[src/rtl/pipe_add_sub_pkg.sv]
// Shared definitions for the skewed, segmented add/subtract pipeline:
// operation encoding, per-stage control record and the carry-seed helper.
package pipe_add_sub_pkg;

  typedef enum logic {
    OP_ADD = 1'b0,
    OP_SUB = 1'b1
  } op_e;

  // Control half of a pipeline stage register; the datapath slices vary in
  // width per stage and are declared alongside it.
  typedef struct packed {
    logic valid;
    logic carry;
  } stage_ctrl_t;

  // Subtract is a + ~b + 1, so the first segment is seeded with a 1.
  function automatic logic seed_carry(input logic op, input logic cin);
    return (op == OP_SUB) ? 1'b1 : cin;
  endfunction

endpackage

[src/rtl/pipe_add_sub_add_segment.sv]
// One SEG-bit ripple segment of the skewed adder. Also reports the carry
// into its MSB so the final segment can flag signed overflow.
module add_segment #(
  parameter int SEG = 8
) (
  input  logic [SEG-1:0] a,
  input  logic [SEG-1:0] b,
  input  logic           cin,
  output logic [SEG-1:0] s,
  output logic           cout,
  output logic           c_msb
);

  logic [SEG:0] full;

  assign full  = {1'b0, a} + {1'b0, b} + {{SEG{1'b0}}, cin};
  assign s     = full[SEG-1:0];
  assign cout  = full[SEG];
  // The MSB sum bit is a ^ b ^ carry-in, so the carry-in falls out by XOR.
  assign c_msb = s[SEG-1] ^ a[SEG-1] ^ b[SEG-1];

endmodule

[src/rtl/pipe_add_sub.sv]
// Skewed pipelined adder/subtractor: stage k adds operand segment k with the
// carry registered by stage k-1, under one global stall enable.
module pipe_add_sub
  import pipe_add_sub_pkg::*;
#(
  parameter int WIDTH  = 32,
  parameter int STAGES = 4
) (
  input  logic             clk,
  input  logic             reset,
  input  logic             in_valid,
  output logic             in_ready,
  input  logic             op,
  input  logic             cin,
  input  logic [WIDTH-1:0] a,
  input  logic [WIDTH-1:0] b,
  output logic             out_valid,
  input  logic             out_ready,
  output logic [WIDTH-1:0] sum,
  output logic             cout,
  output logic             ovf,
  output logic             zero
);

  localparam int SEG  = WIDTH / STAGES;
  localparam int LAST = STAGES - 1;

  if (STAGES < 1 || STAGES > WIDTH || (WIDTH % STAGES) != 0) begin : bad_cfg_g
    $error("pipe_add_sub: STAGES must divide WIDTH and lie in 1..WIDTH");
  end

  logic advance;

  // Every stage moves together unless the result at the output is blocked.
  assign in_ready = out_ready || !out_valid;
  assign advance  = in_ready;

  for (genvar k = 0; k < STAGES; k++) begin : stage_g
    localparam int LEFT = WIDTH - k * SEG;

    logic [LEFT-1:0]      a_in;
    logic [LEFT-1:0]      b_in;
    logic                 c_in;
    logic                 v_in;
    logic [SEG-1:0]       seg_s;
    logic                 seg_c;
    logic                 seg_cm;
    logic [(k+1)*SEG-1:0] s_next;
    logic [(k+1)*SEG-1:0] s_q;
    stage_ctrl_t          ctrl;

    if (k == 0) begin : first_g
      assign a_in   = a;
      assign b_in   = (op == OP_SUB) ? ~b : b;
      assign c_in   = seed_carry(op, cin);
      assign v_in   = in_valid;
      assign s_next = seg_s;
    end else begin : next_g
      assign a_in   = stage_g[k-1].fwd_g.a_q;
      assign b_in   = stage_g[k-1].fwd_g.b_q;
      assign c_in   = stage_g[k-1].ctrl.carry;
      assign v_in   = stage_g[k-1].ctrl.valid;
      assign s_next = {seg_s, stage_g[k-1].s_q};
    end

    add_segment #(.SEG(SEG)) u_seg (
      .a     (a_in[SEG-1:0]),
      .b     (b_in[SEG-1:0]),
      .cin   (c_in),
      .s     (seg_s),
      .cout  (seg_c),
      .c_msb (seg_cm)
    );

    // NOTE: state registers use non-blocking assignments so every stage reads
    // its neighbour's pre-edge value; blocking here would collapse the pipe.
    always_ff @(posedge clk or negedge reset) begin
      if (!reset) begin
        ctrl <= '0;
        s_q  <= '0;
      end else if (advance) begin
        ctrl <= '{valid: v_in, carry: seg_c};
        s_q  <= s_next;
      end
    end

    if (k < LAST) begin : fwd_g
      logic [LEFT-SEG-1:0] a_q;
      logic [LEFT-SEG-1:0] b_q;

      // NOTE: forwarded operand slices carry no reset; the stage valid bit
      // already qualifies them, so clearing them would only cost reset fan-out.
      always_ff @(posedge clk) begin
        if (advance) begin
          a_q <= a_in[LEFT-1:SEG];
          b_q <= b_in[LEFT-1:SEG];
        end
      end
    end else begin : out_g
      logic ovf_q;
      logic zero_q;

      always_ff @(posedge clk or negedge reset) begin
        if (!reset) begin
          ovf_q  <= 1'b0;
          zero_q <= 1'b0;
        end else if (advance) begin
          ovf_q  <= seg_c ^ seg_cm;
          zero_q <= (s_next == '0);
        end
      end
    end
  end

  assign out_valid = stage_g[LAST].ctrl.valid;
  assign sum       = stage_g[LAST].s_q;
  assign cout      = stage_g[LAST].ctrl.carry;
  assign ovf       = stage_g[LAST].out_g.ovf_q;
  assign zero      = stage_g[LAST].out_g.zero_q;

endmodule

[config.mk]
export PLATFORM = asap7
export DESIGN_NAME = pipe_add_sub
export DESIGN_NICKNAME = d
export VERILOG_FILES = /design/src/rtl/pipe_add_sub_pkg.sv /design/src/rtl/pipe_add_sub_add_segment.sv /design/src/rtl/pipe_add_sub.sv
export SDC_FILE = /design/constraint.sdc
export NUM_CORES = 1
export LEC_CHECK = 0
export CELL_PAD_IN_SITES_DETAIL_PLACEMENT = 0
export CELL_PAD_IN_SITES_GLOBAL_PLACEMENT = 1
export CORE_ASPECT_RATIO = 1.4
export CORE_UTILIZATION = 47
export CORNER = BC
export CTS_CLUSTER_DIAMETER = 40
export DETAILED_ROUTE_END_ITERATION = 6
export DONT_BUFFER_PORTS = 1
export GPL_TIMING_DRIVEN = 0
export PLACE_DENSITY = 0.74
export SYNTH_ARGS = -nofsm -noshare
export SYNTH_HDL_FRONTEND = slang
export SYNTH_SLANG_ARGS = --single-unit
export TNS_END_PERCENT = 1
[constraint.sdc]
# times in ps, capacitances in fF
create_clock -name clk -period 360 [get_ports clk]
set_input_delay 72 -clock clk [delete_from_list [all_inputs] [get_ports clk]]
set_output_delay 72 -clock clk [all_outputs]
set_load 1 [all_outputs]
==> results of run 1 <==
layout make-up:
type                       instances  area (sq um)  share of cell area [%]
clock inverter                     6         0.408                   0.292
sequential                       186          62.1                    44.4
tap                              142          4.14                    2.96
inverter                          79          3.50                    2.50
tie                               90          3.94                    2.82
multi-input combinational        516          56.5                    40.4
buffer                            45          3.92                    2.81
timing repair buffer               3         0.335                   0.240
clock buffer                      26          4.93                    3.53
worst max-delay path: cells and delay by family, from the launching register on:
kind | cells | cell delay [ps]
AO/OA/AOI/OAI | 2 | 40
buffers and inverters | 2 | 20
adder cells (fa/ha/maj) | 5 | 125
AND/OR/NAND/NOR | 6 | 106
flip-flops | 1 | 42
cell usage after synthesis (2+ instances only):
cell          n
BUFx6f        2
NOR2x1       60
AND2x2       79
MAJx2        21
AO221x1       2
OA211x2       6
AND4x1        5
DFFHQNx1     96
NAND2x1      54
XNOR2x2      24
FAx1         17
AO21x1       65
INVx1        78
BUFx2        43
AND3x1        2
DFFASRHQNx1  90
OA21x2       53
OA22x2        3
AOI21x1      69
AO22x2        2
OR2x2         5
XOR2x2       37
AND5x1        3
timing repair:
item,in CTS,in global routing
setup buffers,0,1
endpoints found under the hold margin,85,0
setup endpoints to repair,0,1
hold buffers,2,0
logic make-up after synthesis:
logic type / Yosys count
DFF: 186
AOI/OAI and AO/OA: 206
xor gates and xnor gates: 61
other: 1
and+or+nand+nor: 211
buffers and inverters: 124
adders and majority gates: 38
layer usage:
metal / up-vias / GRT usage, %
M1: 2738 / -
M2: 3922 / 19.7
M3: 280 / 18.2
M4: 60 / 2.89
M5: 0 / 2.71
M6: 0 / 0
M7: - / 0
flip-flops by register name, summed over array words and instances (netlist names):
name,cells
ovf,1
out_valid,1
zero,1
sum,32
stage_g.s_q,48
stage_g.v_in,3
stage_g.fwd_g.b_q,48
cout,1
stage_g.c_in,3
stage_g.fwd_g.a_q,48
stage by stage:
stage          utilization, %  area, sq um  setup WS [ps]
4_1_cts                  52.9          140           1.98
5_1_grt                  53.0          140           1.16
3_3_place_gp             50.8          134          -17.2
2_1_floorplan               -          130          -1.65
3_5_place_dp             50.8          134          -18.2
6_report                 53.0          140           9.79
cells in the final DEF, fill, tap and decap left out, types with 16 or more instances in the layout:
master / instances
AND2x2: 79
AO21x1: 65
AOI21x1: 69
BUFx10: 16
BUFx2: 45
DFFASRHQNx1: 90
DFFHQNx1: 96
FAx1: 17
INVx1: 76
MAJx2: 21
NAND2x1: 54
NOR2x1: 60
OA21x2: 53
TIEHIx1: 90
XNOR2x2: 24
XOR2x2: 37
path summary, 6_finish.rpt:
kind                                               startpoint                           endpoint  slack [ps]
hold / removal                                          reset     stage_g[1].s_q[10]$_DFFE_PN0P_           6
min in group clk                                        a[17]  stage_g[0].fwd_g.a_q[9]$_DFFE_PP_           9
max in group asynchronous                               reset                sum[27]$_DFFE_PN0P_         293
setup / recovery                  stage_g[3].c_in$_DFFE_PN0P_                   zero$_DFFE_PN0P_          10
hold reg to reg            stage_g[1].fwd_g.b_q[11]$_DFFE_PP_  stage_g[2].fwd_g.b_q[3]$_DFFE_PP_          34
setup reg to reg                  stage_g[3].c_in$_DFFE_PN0P_                   zero$_DFFE_PN0P_          10
power groups by stage:
stage               Sequential [mW]  Clock (mW)  Combinational [mW]
global placement               1.65           0                1.52
detailed placement             1.65           0                1.53
CTS                            1.63       0.669                1.54
finish                         1.63       0.662                1.54
global route                   1.65       0.689                1.62
floorplan                      1.62           0                1.38
==> results.ini, run 1 <==
[power_and_ir_drop]
vdd_ir_drop_max_uv=7210
p_switching_mw=1.28
p_sw_share_pct=33.4
p_leak_nw=76.3
pwr-share-seq_pct=42.5
clkPwrFrac_pct=17.3
power_density_nw_per_um2=27400
internal-power_mw=2.55
comb_power_share_pct=40.2
power_mw=3.83

[critical_path]
path_max_fanout=2
crit_path_cell_trace=INVx2 > FAx1 > MAJx2 > OA221x2 > OR2x2 > MAJx2 > MAJx2 > INVx2 > FAx1 > AND4x1 > AND3x1 > NAND2x1 > OR4x1 > NOR2x1 > AO22x2
crit_slowest_cell=DFFASRHQNx1
reg2regPathDepth=15
crit_required_ps=408
worst_path_most_repeated_cell=MAJx2
worstSetupStartpointType=flip-flop
crit_type=flip-flop to flip-flop
worstPathArrival_ps=398
cp-end-kind=flip-flop
max_stage_delay_ps=42

[yosys]
synth_area_sq_um=126
yosysSeqAreaShare_pct=49.5
yosysWarnings=1
synthAdderAreaFrac_pct=4.96
synth_async_sr_flop_share_pct=48.4
synth_area_leaders=DFFASRHQNx1, DFFHQNx1, AOI21x1
synth_comb_area_leader=compound AO/OA/AOI/OAI gates
syn_area_per_cell_sq_um=0.152
ys.flop_type=DFFHQNx1
synth_top_area_share_pct=27.2
synthSimpleGateAreaFrac_pct=14.9
synth_compound_area_share_pct=17.4
synth.distinct_cells=34
yosys.area.top_type=DFFASRHQNx1
synthXorXnorAreaFrac_pct=7.79
ys_ff_latch=186
syn_inst=827

[layout]
drive_above_1_share_pct=33.2
antenna_cells=0
final_cell_count_no_fill=1093
nFillCells=1420
area_delta_synth_final_pct=11.3
fin_nets=1025

[routing]
m3_length_mm=1.18
viasPerCell=6.40
top_layer_used=M5
routed_wirelength_mm=2.35
avgRoutedWirePerCell_um=2.15
drcViolationCount=0
wl_m4_um=163
ant_nets=0
routed-via-count=7000
drt-initial-drc-count=114
m2Wirelength_um=930
dr.pass1.iters=3

[placed_design]
hpwl_mm=1.82
port-buffer-count=0
dp.cells=1058
globalplace.congestion=0.558

[timing]
hold_viol=0
fin_skew_ps=4.54
layout_min_cycle_time_ps=350
max_freq_mhz=2860
fin_crit_sh_pct=97.3
setup_violations=0
slew_violations=0
worst_pin_slew_ps=170
maxSlewHeadroom_pct=46.9
rsz0062_at_grt=false
holdWs_ps=6.41
setup_tns_ps=0

[floorplanning]
die_area_sq_um=337
rows=71
die_h_um=21.3
io_pins=107
initial_core_util_pct=47.6
coreArea_sq_um=264
die_w_um=15.8

[hold_path]
hp-class=primary input to async pin

[cts]
root_buffer=BUFx4
cts.reportedPaths.clkPinSlew_ps=14
cts_max_level=4
clock-sinks=186
cts_tree=built
insertion_delay_ps=64
cts_buffer_depth=2
cts_inserted_buffers=17

[outcome]
outcome=finished clean

[grt]
gr-total-overflow=0
grt_max_degree=86
gr-usage-all-layers_pct=8.88
grt_pass1_wl_mm=3.66
grt_pass1_vias=6692

[run]
maxCapViolations=0

(Power assumes the default switching activity.)
==> run 2, diff against run 1 <==
Settings changed: CORE_UTILIZATION 47 to 52, PLACE_DENSITY 0.74 to 0.78.
Clock period 360 ps to 367 ps, I/O delays scaled along.
==> run 2 against run 1 <==
Net effect: total power grew 1.8%; sequential share of layout area fell by 0.27 points; largest power group unchanged; global-route usage is 0.59 points higher; fmax is 2.3% lower; first-iteration DRC count rose by 40%; setup slack got worse by 1.1 ps; via count up 3.4%.
==> results.ini, run 2 (synthesis gave the netlist of run 1 again) <==
[routing]
m3_length_mm=1.18
dr.pass1.iters=4
routed_wirelength_mm=2.31
ant_nets=0
m2Wirelength_um=867
drcViolationCount=0
avgRoutedWirePerCell_um=2.13
drt-initial-drc-count=160
routed-via-count=7240
viasPerCell=6.68
wl_m4_um=195

[grt]
grt_pass1_vias=6940
grt_max_degree=91
grt_pass1_wl_mm=3.65
gr-usage-all-layers_pct=9.47
gr-total-overflow=0

[run]
maxCapViolations=0

[power_and_ir_drop]
p_leak_nw=77.6
power_mw=3.90
power_density_nw_per_um2=27700
vdd_ir_drop_max_uv=7620

[timing]
hold_viol=0
rsz0062_at_grt=false
setup_ws_ps=8.66
slew_violations=0
max_freq_mhz=2790
layout_min_cycle_time_ps=358
worst_pin_slew_ps=154
fin_crit_sh_pct=97.6
maxSlewHeadroom_pct=51.8
setup_violations=0
fin_skew_ps=5.59

[critical_path]
cp-end-kind=flip-flop
r2r_start=stage_g[3].c_in$_DFFE_PN0P_
setup.worst_path.start=stage_g[3].c_in$_DFFE_PN0P_
path_max_fanout=2
crit_type=flip-flop to flip-flop
worstSetupStartpointType=flip-flop
rr_endpoint=zero$_DFFE_PN0P_
worstPathArrival_ps=407
reg2regPathDepth=16
r2r_slack_ps=9
crit_required_ps=415

[floorplanning]
coreArea_sq_um=236
die_area_sq_um=309
die_w_um=15.1
die_h_um=20.4
io_pins=107
initial_core_util_pct=53.1
rows=67

[layout]
fin_nets=1025
fin_area_sq_um=141
drive_above_1_share_pct=32.9
nFillCells=1225
area_delta_synth_final_pct=12.0
seq_area_sq_um=62.1
reg_top3=stage_g.fwd_g.a_q (48), stage_g.fwd_g.b_q (48), stage_g.s_q (48)
post-route-util_pct=59.5
mostFrequentLayoutCells=DFFHQNx1, DFFASRHQNx1, TIEHIx1, AND2x2, INVx1
mostFrequentLayoutCell=DFFHQNx1
multi_input_area_sq_um=56.5
antenna_cells=0

[cts]
cts_max_level=4
insertion_delay_ps=65
cts_buffer_depth=2
cts_inserted_buffers=17
root_buffer=BUFx4
clock-sinks=186
cts.reportedPaths.clkPinSlew_ps=14
cts_tree=built

[hold_path]
min_from=a[17]
hp-class=primary input to flip-flop
hold_depth=1
whs_endpoint=stage_g[0].fwd_g.a_q[9]$_DFFE_PP_

[placed_design]
globalplace.congestion=0.546
pre_cts_slack_ps=-15.7
hpwl_mm=1.80
port-buffer-count=0
dpl_cell_area_sq_um=134

[outcome]
outcome=finished clean

run 2: layout make-up:
type,count,area share [%]
inverter,79,2.47
sequential,186,44.2
clock inverter,5,0.332
timing repair buffer,3,0.249
tap,134,2.78
multi-input combinational,516,40.2
buffer,45,2.71
tie,90,2.80
clock buffer,26,4.33
run 2: worst max-delay path by stage:
stage                                        endpoint  depth (start not counted)
after detailed placement  stage_g[1].c_in$_DFFE_PN0P_                         15
after floorplan           stage_g[1].c_in$_DFFE_PN0P_                         15
after CTS                            zero$_DFFE_PN0P_                         15
after global placement    stage_g[1].c_in$_DFFE_PN0P_                         15
final                                zero$_DFFE_PN0P_                         16
after global routing                 zero$_DFFE_PN0P_                         16
run 2: where the power goes:
part | switching (mW) | internal, mW
Clock | 0.291 | 0.485
Sequential | 0.272 | 1.33
Combinational | 0.714 | 0.806
Total | 1.28 | 2.62
run 2: layer usage:
metal	up-vias	GRT usage, %	part of all wire, %
M5	0	2.67	3.0
M3	355	19.6	51
M7	-	0	0
M2	4084	20.6	37
M4	64	3.39	8.4
M6	0	0	0
M1	2737	-	-
run 2: timing repair:
action / in CTS / in global routing
endpoints found under the hold margin: 90 / 0
setup endpoints to repair: 0 / 1
setup buffers: 0 / 2
hold buffers: 1 / 0
run 2: critical path, cell delays in order (launching register included):
cell	delay [ps]
DFFASRHQNx1	39
INVx1	13
FAx1	20
MAJx2	27
OA221x2	23
OR2x2	19
MAJx2	21
MAJx2	22
INVx2	9
FAx1	30
BUFx3	18
AND4x1	22
AND3x1	19
NAND2x1	6
OR4x1	28
NOR2x1	8
AO22x2	16
run 2: metrics by stage:
step	setup TNS (ps)	hold slack, ps	cells
after detailed placement	-15.7	35.9	1050
after CTS	0	8.21	1082
final	0	8.25	1084
after global placement	-13.3	35.7	1050
after global routing	0	4.77	1084
after floorplan	0	34.6	916
==> run 3, diff against run 2 <==
Settings changed: GPL_ROUTABILITY_DRIVEN set to 0, SETUP_SLACK_MARGIN set to 15.0.
==> run 3 against run 2 <==
Net effect: sequential power is essentially flat; via count shrank 0.26%; hold slack gained 0.77 ps; die area is the same; fmax grew 2.5%; register-to-register slack gained 9 ps; utilization shrank 0.16 points; largest power group unchanged; critical path type unchanged; clock skew shrank 1.4 ps; total power shrank 1.7%; global-route usage grew 0.064 points; non-clock buffer count grew 3; largest cell class unchanged.
==> results.ini, run 3 (synthesis gave the netlist of run 1 again) <==
[critical_path]
crit_required_ps=417
rr_endpoint=zero$_DFFE_PN0P_
reg2regPathDepth=16
worstPathArrival_ps=399
crit_type=flip-flop to flip-flop
path_max_fanout=2
cp-end-kind=flip-flop
r2r_start=stage_g[3].c_in$_DFFE_PN0P_
worstSetupStartpointType=flip-flop
r2r_slack_ps=17

[layout]
final_cell_count_no_fill=1088
reg_top3=stage_g.fwd_g.a_q (48), stage_g.fwd_g.b_q (48), stage_g.s_q (48)
fin_nets=1028
mostFrequentLayoutCell=DFFHQNx1
multi_input_area_sq_um=56.5
antenna_cells=0
area_delta_synth_final_pct=11.7
drive_above_1_share_pct=33.3
nFillCells=1270
mostFrequentLayoutCells=DFFHQNx1, DFFASRHQNx1, TIEHIx1, AND2x2, INVx1
seq_area_sq_um=62.1

[placed_design]
port-buffer-count=0
hpwl_mm=1.81
dp.cells=1050

[timing]
rsz0062_at_grt=true
setup_tns_ps=0
worst_pin_slew_ps=130
fin_skew_ps=4.15
layout_min_cycle_time_ps=350
fin_crit_sh_pct=95.3
max_freq_mhz=2860
slew_violations=0
maxSlewHeadroom_pct=59.5
setup_violations=0
hold_viol=0

[power_and_ir_drop]
pwr-share-seq_pct=41.8
power_density_nw_per_um2=27300
p_sw_share_pct=33.7
comb_power_share_pct=40.0
vdd_ir_drop_max_uv=7500
p_leak_nw=77.0
p_switching_mw=1.29
clkPwrFrac_pct=18.1
internal-power_mw=2.54

[floorplanning]
io_pins=107
coreArea_sq_um=236
die_area_sq_um=309
die_w_um=15.1
rows=67
die_h_um=20.4
initial_core_util_pct=53.1

[hold_path]
min_from=a[16]
whs_endpoint=stage_g[0].fwd_g.a_q[8]$_DFFE_PP_
hold_depth=1
hp-class=primary input to flip-flop

[routing]
top_layer_used=M5
m2Wirelength_um=866
drt-initial-drc-count=114
routed_wirelength_mm=2.32
drcViolationCount=0
routed-via-count=7221
ant_nets=0
dr.pass1.iters=3
viasPerCell=6.64
wl_m4_um=197
m3_length_mm=1.18
avgRoutedWirePerCell_um=2.13

[grt]
grt_max_degree=91
gr-usage-all-layers_pct=9.54
grt_pass1_vias=6999
gr-total-overflow=0
grt_pass1_wl_mm=3.66

[run]
maxCapViolations=0

[cts]
cts_inserted_buffers=17
cts.reportedPaths.clkPinSlew_ps=16
insertion_delay_ps=65
clock-sinks=186
cts_max_level=4
root_buffer=BUFx4
cts_buffer_depth=2
cts_tree=built

[outcome]
outcome=finished clean

## run 3: cell types whose count changed in the layout (fill, tap and decap cells not counted), sizes merged
cell	change
INV	+5
BUF	-1
## run 3: timing repair
| action | 4_1_cts | 5_1_grt |
|---|---|---|
| pin swaps | 3 | 7 |
| setup endpoints to repair | 1 | 1 |
| endpoints found under the hold margin | 90 | 0 |
| hold buffers | 1 | 0 |
| setup buffers | 3 | 2 |
## run 3: metal layers
metal | vias up | global-route usage [%]
M1 | 2744 | -
M2 | 4062 | 20.5
M3 | 349 | 20.0
M4 | 66 | 3.32
M5 | 0 | 2.81
M6 | 0 | 0
M7 | - | 0
## run 3: cell type report
class | count | area share, %
flip-flops and latches | 186 | 44.3
inverters | 79 | 2.48
repair buffers | 6 | 0.437
clock buffers | 22 | 3.44
plain buffers | 45 | 2.80
clock inverters | 10 | 0.686
well taps | 134 | 2.79
multi-input cells | 516 | 40.3
tie cells | 90 | 2.81
## run 3: how the worst max path moves through the flow
stage	cells past startpoint	end	from	slack (ps)
finish	16	zero$_DFFE_PN0P_	stage_g[3].c_in$_DFFE_PN0P_	17
global route	16	zero$_DFFE_PN0P_	stage_g[3].c_in$_DFFE_PN0P_	8
global placement	15	stage_g[1].c_in$_DFFE_PN0P_	op	-10
floorplan	15	stage_g[1].c_in$_DFFE_PN0P_	op	4
detailed placement	15	stage_g[1].c_in$_DFFE_PN0P_	op	-12
CTS	16	zero$_DFFE_PN0P_	stage_g[3].c_in$_DFFE_PN0P_	16
## run 3: power groups by stage
stage / sequential, mW / combinational [mW] / clock [mW]
finish: 1.60 / 1.53 / 0.695
global route: 1.63 / 1.61 / 0.724
CTS: 1.61 / 1.53 / 0.700
detailed placement: 1.63 / 1.49 / 0
global placement: 1.62 / 1.47 / 0
floorplan: 1.59 / 1.36 / 0
## run 3: through the flow
step                      cell area (sq um)  power [mW]  utilization, %  worst slack (ps)  hold slack (ps)
after floorplan                         130        2.94               -              3.95             34.6
after global placement                  134        3.09            56.6             -10.1             35.6
after detailed placement                134        3.12            56.6             -12.4             36.0
after CTS                               140        3.84            59.3              15.7             6.90
after global routing                    140        3.96            59.3              7.85             4.57
final                                   140        3.83            59.3              17.3             9.03
## run 3: critical path, stage by stage, from the launching register on
cell and delay (ps):
DFFASRHQNx1 43, INVx2 11, FAx1 19, MAJx2 26
OA221x2 22, OR2x2 19, MAJx2 21, MAJx2 22
INVx2 8, FAx1 29, BUFx3 18, AND4x1 22
AND3x1 19, NAND2x1 6, OR4x1 25, NOR2x1 8
AO22x2 15
